[src/rtl/mem_port_arbiter_pkg.sv]
// Shared encodings and widths for the memory port arbiter.
package mem_port_arbiter_pkg;

  typedef enum logic [1:0] {
    MA_IDLE = 2'd0,
    MA_IACC = 2'd1,
    MA_DACC = 2'd2,
    MA_DONE = 2'd3
  } ma_state_e;

  typedef enum logic {
    OP_RD = 1'b0,
    OP_WR = 1'b1
  } ma_op_e;

  localparam int TIMER_W  = 16;
  localparam int STREAK_W = 4;

endpackage

[src/rtl/mem_port_arbiter_timeout_counter.sv]
// Loadable up-counter with clear/enable; tc flags the last cycle before TIMEOUT elapses.
module arb_timeout_counter #(
  parameter int W       = 16,
  parameter int TIMEOUT = 255
) (
  input  logic         clk,
  input  logic         rst,
  input  logic         clr,
  input  logic         load,
  input  logic [W-1:0] load_val,
  input  logic         en,
  output logic         tc
);

  logic [W-1:0] count_reg;

  always_ff @(posedge clk or negedge rst) begin
    if (!rst) begin
      count_reg <= '0;
    end else if (clr) begin
      count_reg <= '0;
    end else if (load) begin
      count_reg <= load_val;
    end else if (en) begin
      count_reg <= count_reg + 1'b1;
    end
  end

  // tc is high during the TIMEOUT-th enabled cycle, so the abort lands exactly then
  assign tc = (count_reg == W'(TIMEOUT - 1));

endmodule

[src/rtl/mem_port_arbiter.sv]
// Shares one external memory port between fetch and load/store; data wins
// unless a waiting fetch has already seen MAX_DSTREAK data grants in a row.
module mem_port_arbiter
  import mem_port_arbiter_pkg::*;
#(
  parameter int AW          = 32,
  parameter int DW          = 32,
  parameter int MAX_DSTREAK = 4,
  parameter int TIMEOUT     = 255
) (
  input  logic          clk,
  input  logic          rst,
  input  logic          imem_req,
  input  logic [AW-1:0] imem_addr,
  output logic [DW-1:0] imem_data_out,
  output logic          imem_ready,
  input  logic          dmem_re,
  input  logic          dmem_wr,
  input  logic [AW-1:0] dmem_addr,
  input  logic [DW-1:0] dmem_data_in,
  output logic [DW-1:0] dmem_data_out,
  output logic          dmem_ready,
  output logic [AW-1:0] mem_addr,
  output logic [DW-1:0] mem_data_in,
  input  logic [DW-1:0] mem_data_out,
  output logic          omem_re,
  output logic          omem_wr,
  input  logic          mem_ready,
  output logic          bus_err
);

  ma_state_e           state_reg;
  ma_op_e              op_reg;
  logic [STREAK_W-1:0] streak_reg;
  logic [AW-1:0]       addr_reg;
  logic [DW-1:0]       wdata_reg;
  logic [DW-1:0]       idata_reg;
  logic [DW-1:0]       ddata_reg;
  logic                re_reg;
  logic                wr_reg;
  logic                iready_reg;
  logic                dready_reg;
  logic                err_reg;

  logic data_grant;
  logic fetch_grant;
  logic in_acc;
  logic timer_tc;

  assign data_grant  = (state_reg == MA_IDLE) && (dmem_re || dmem_wr) &&
                       !(imem_req && (streak_reg == STREAK_W'(MAX_DSTREAK)));
  assign fetch_grant = (state_reg == MA_IDLE) && !data_grant && imem_req;
  assign in_acc      = (state_reg == MA_IACC) || (state_reg == MA_DACC);

  arb_timeout_counter #(
    .W       (TIMER_W),
    .TIMEOUT (TIMEOUT)
  ) u_timer (
    .clk      (clk),
    .rst      (rst),
    .clr      (state_reg == MA_DONE),
    .load     (data_grant || fetch_grant),
    .load_val ('0),
    .en       (in_acc),
    .tc       (timer_tc)
  );

  always_ff @(posedge clk or negedge rst) begin
    if (!rst) begin
      state_reg  <= MA_IDLE;
      op_reg     <= OP_RD;
      streak_reg <= '0;
      addr_reg   <= '0;
      wdata_reg  <= '0;
      idata_reg  <= '0;
      ddata_reg  <= '0;
      re_reg     <= 1'b0;
      wr_reg     <= 1'b0;
      iready_reg <= 1'b0;
      dready_reg <= 1'b0;
      err_reg    <= 1'b0;
    end else begin
      case (state_reg)
        MA_IDLE: begin
          if (data_grant) begin
            // A simultaneous re+wr is a write
            state_reg  <= MA_DACC;
            addr_reg   <= dmem_addr;
            wdata_reg  <= dmem_data_in;
            op_reg     <= dmem_wr ? OP_WR : OP_RD;
            re_reg     <= !dmem_wr;
            wr_reg     <= dmem_wr;
            streak_reg <= imem_req ? streak_reg + 1'b1 : '0;
          end else if (fetch_grant) begin
            state_reg  <= MA_IACC;
            addr_reg   <= imem_addr;
            op_reg     <= OP_RD;
            re_reg     <= 1'b1;
            streak_reg <= '0;
          end
        end
        MA_IACC, MA_DACC: begin
          if (mem_ready || timer_tc) begin
            state_reg  <= MA_DONE;
            re_reg     <= 1'b0;
            wr_reg     <= 1'b0;
            iready_reg <= (state_reg == MA_IACC);
            dready_reg <= (state_reg == MA_DACC);
            err_reg    <= !mem_ready;
            if (state_reg == MA_IACC) begin
              idata_reg <= mem_ready ? mem_data_out : '0;
            end else if (op_reg == OP_RD) begin
              ddata_reg <= mem_ready ? mem_data_out : '0;
            end
          end
        end
        MA_DONE: begin
          state_reg  <= MA_IDLE;
          iready_reg <= 1'b0;
          dready_reg <= 1'b0;
          err_reg    <= 1'b0;
        end
        default: state_reg <= MA_IDLE;
      endcase
    end
  end

  assign imem_data_out = idata_reg;
  assign imem_ready    = iready_reg;
  assign dmem_data_out = ddata_reg;
  assign dmem_ready    = dready_reg;
  assign mem_addr      = addr_reg;
  assign mem_data_in   = wdata_reg;
  assign omem_re       = re_reg;
  assign omem_wr       = wr_reg;
  assign bus_err       = err_reg;

endmodule

[config.mk]
export PLATFORM = ihp-sg13g2
export DESIGN_NAME = mem_port_arbiter
export DESIGN_NICKNAME = d
export VERILOG_FILES = /design/src/rtl/mem_port_arbiter_pkg.sv /design/src/rtl/mem_port_arbiter_timeout_counter.sv /design/src/rtl/mem_port_arbiter.sv
export SDC_FILE = /design/constraint.sdc
export NUM_CORES = 1
export LEC_CHECK = 0
export BUFFER_PORTS_ARGS = -buffer_cell sg13g2_buf_2
export CAP_MARGIN = 20
export CELL_PAD_IN_SITES_DETAIL_PLACEMENT = 0
export CELL_PAD_IN_SITES_GLOBAL_PLACEMENT = 1
export CORE_UTILIZATION = 25
export CTS_CLUSTER_DIAMETER = 50
export DETAILED_ROUTE_END_ITERATION = 7
export PLACE_DENSITY = 0.57
export SYNTH_ARGS = -nofsm -noshare
export SYNTH_HDL_FRONTEND = slang
export SYNTH_HIERARCHICAL = 1
export SYNTH_SLANG_ARGS = --single-unit
[constraint.sdc]
create_clock -name clk -period 3.28 [get_ports clk]
set_input_delay 0 -clock clk [delete_from_list [all_inputs] [get_ports clk]]
set_output_delay 0 -clock clk [all_outputs]
set_load 0.03 [all_outputs]
==> impl_metrics.ini <==
[status]
outcome = complete, but fails checks
violations = fanout limit

[clock_network]
postCtsSetupBuffers = 0
cts_buffers = 49
cts_sinks = 156
cts_tree = done
clk_pin_slew_ns = 0.03
cts_resized = 0
h-tree-depth = 5
cts_hold_buf = 135
clockBufferDepth = 3
clkLatencyLatePin_ns = 0.38
clockRootBuffer = buf_8

[setup_path]
path_cells = nand4_1 -> buf_1 -> nor2_1 -> nand3_1 -> nor4_1 -> nor2_1 -> nor4_1 -> buf_1 -> buf_1 -> nand2b_1 -> o21ai_1
critical_path.max_stage_delay_ns = 0.29
end_kind = register
cp_data_arrival_time_ns = 2.36
critPathKind = register to register
required_ns = 3.52
critPathLaunchType = register
path_max_fanout = 8
rr_worst_depth = 11
cp_common_cell = buf_1
cp_slowest_cell = nor4_1

[sta]
tns_ns = 0
tightest_slew_ns = 0.5272
fin_crit_sh_pct = 64.78
fmax_mhz = 470.6
drv_fanout = 1
hold_viol_final = 0
relSlewSlack_pct = 78.97
fin_skew_ns = 0.02249
final-max-slew-violation-count = 0
hold_ws_ns = 0.1764
post-route-min-period_ns = 2.125
grt_setup_unrepaired = no
finalSetupViolations = 0
setup_ws_ns = 1.155

[die]
die_h_um = 264.6
die-area_mm2 = 0.07001
rows = 60
taps = 0
core_mm2 = 0.05193
pin_count = 267
die_w_um = 264.6
start_util_pct = 25.38

[min_path]
min_path_cells = 3
min_path_type = input port to register

[power]
report.power.total_w = 0.009505
leakagePower_nw = 2197
p_per_area_mw_per_mm2 = 494.0
irDropWorstVdd_v = 0.005484

[synth]
synth_cell_types = 35
syn_inst = 640
synth_flop_cell = dfrbpq_1
synth_area_leaders = dfrbpq_1, mux2_1, o21ai_1
yosys.area.top_type_share_pct = 57.99
synth_area_leader_cell = dfrbpq_1
yosys_warnings = 4
synth-seq-cells = 156
syn_area_mm2 = 0.01318
synth-seq-area-share_pct = 57.99
avgSynthCellArea_um2 = 20.59

[global_routing]
grt.overflow.total = 0
grt_pass1_vias = 6816
grt_usage_pct = 6.034
grt_max_degree = 17
grt_pass1_wl_mm = 48.68
antenna_found_initial = 0

[place]
dp_hpwl_mm = 25.02
pre_cts_ws_ns = 1.090
port_buffers = 266
place.gp.congestion = 0.5332

[detailed_routing]
drc_errors = 0
wl_per_cell_um = 28.78
vias = 6120
vias_per_cell = 5.368
drtPass1Iterations = 4
drtIter0Drc = 253
ant_nets = 0
routed_wl_mm = 32.81

[run]
max_cap_violations = 0

[finish]
syn_to_final_growth_pct = 46.03
drive_gt1_share_pct = 29.12
final_nets = 1272
antenna_cells = 0
final_core_util_pct = 37.06
==> through the flow <==
stage               cells  area [um^2]
floorplan             655        13290
global placement      952        15510
detailed placement    952        15510
CTS                  1140        19240
global route         1140        19240
finish               1140        19240
==> synthesized netlist by cell type (2+ instances only) <==
cell type / n
inv_1: 42
or3_1: 3
buf_4: 3
buf_1: 17
and2_1: 6
xor2_1: 5
nand3_1: 13
nand2b_1: 36
a22oi_1: 3
a221oi_1: 2
nor4_2: 4
mux2_1: 92
dfrbpq_1: 156
nor2_2: 2
buf_8: 5
nor3_1: 4
a21oi_1: 20
a21o_1: 4
xnor2_1: 9
nand2_1: 78
nor4_1: 8
mux2_2: 4
buf_16: 8
nand3b_1: 2
nor2_1: 6
buf_2: 9
and4_1: 2
or2_1: 2
nand4_1: 5
o21ai_1: 85
==> layout by cell type, fill, tap and decap left out, drive strengths merged <==
cell           n
a21o           4
a21oi         20
a221oi         2
a22oi          3
and2           6
and3           1
and4           2
buf          388
dfrbpq       156
dlygate4sd3  135
inv           46
mux2          96
nand2         79
nand2b        36
nand3         13
nand3b         2
nand4          5
nor2           8
nor2b          1
nor3           4
nor4          12
o21ai         85
or2            3
or3            3
tielo         16
xnor2          9
xor2           5
==> cells by family (layout without fill, tap and decap cells) <==
family	count (synthesis)	in the layout	share of synthesized area [%]
AND/OR/NAND/NOR	175	175	11.79
flip-flops	156	156	57.99
AO/OA/AOI/OAI	114	114	8.081
multiplexers	96	96	13.27
buffers and inverters	84	569	7.270
XOR/XNOR	14	14	1.542
other	1	16	0.05507
==> layout make-up <==
cell class / count / area, um^2
fillers: 3261 / 32680
flip-flops and latches: 156 / 7642
repair buffers: 474 / 5160
multi-input cells: 399 / 4570
clock buffers: 49 / 1504
inverters: 42 / 228.6
tie cells: 16 / 116.1
clock inverters: 4 / 21.77
==> routing by layer <==
layer / track usage (%) / vias to the layer above / wire (um)
Metal1: - / 3269 / -
Metal5: 0 / - / 0
Metal3: 9.584 / 44 / 14080
Metal2: 15.07 / 2807 / 18340
Metal4: 0 / 0 / 390
==> report_power, final <==
group | internal [W] | switching (W)
combinational | 0.00154 | 0.00167
clock | 0.00145 | 0.000660
sequential | 0.00383 | 0.000349
==> worst max-delay path: cells and delay by family, from the launching register on <==
kind / cells / cell delay (ns)
buffers and inverters: 3 / 0.63
and+or+nand+nor: 7 / 1.09
AOI/OAI and AO/OA: 1 / 0.04
DFF: 1 / 0.21
==> final timing paths <==
check                               endpoint  slack (ns)                  from
min in group asynchronous       mem_addr[16]        0.24                   rst
max reg2reg                dmem_data_out[15]        1.16  u_timer/count_reg[4]
min reg2reg                imem_data_out[19]        0.28     imem_data_out[19]
min                          mem_data_in[14]        0.18      dmem_data_in[14]
max in group asynchronous   dmem_data_out[1]        2.07                   rst
max                        dmem_data_out[15]        1.16  u_timer/count_reg[4]
Note: power is estimated with default switching activity, not from simulation.
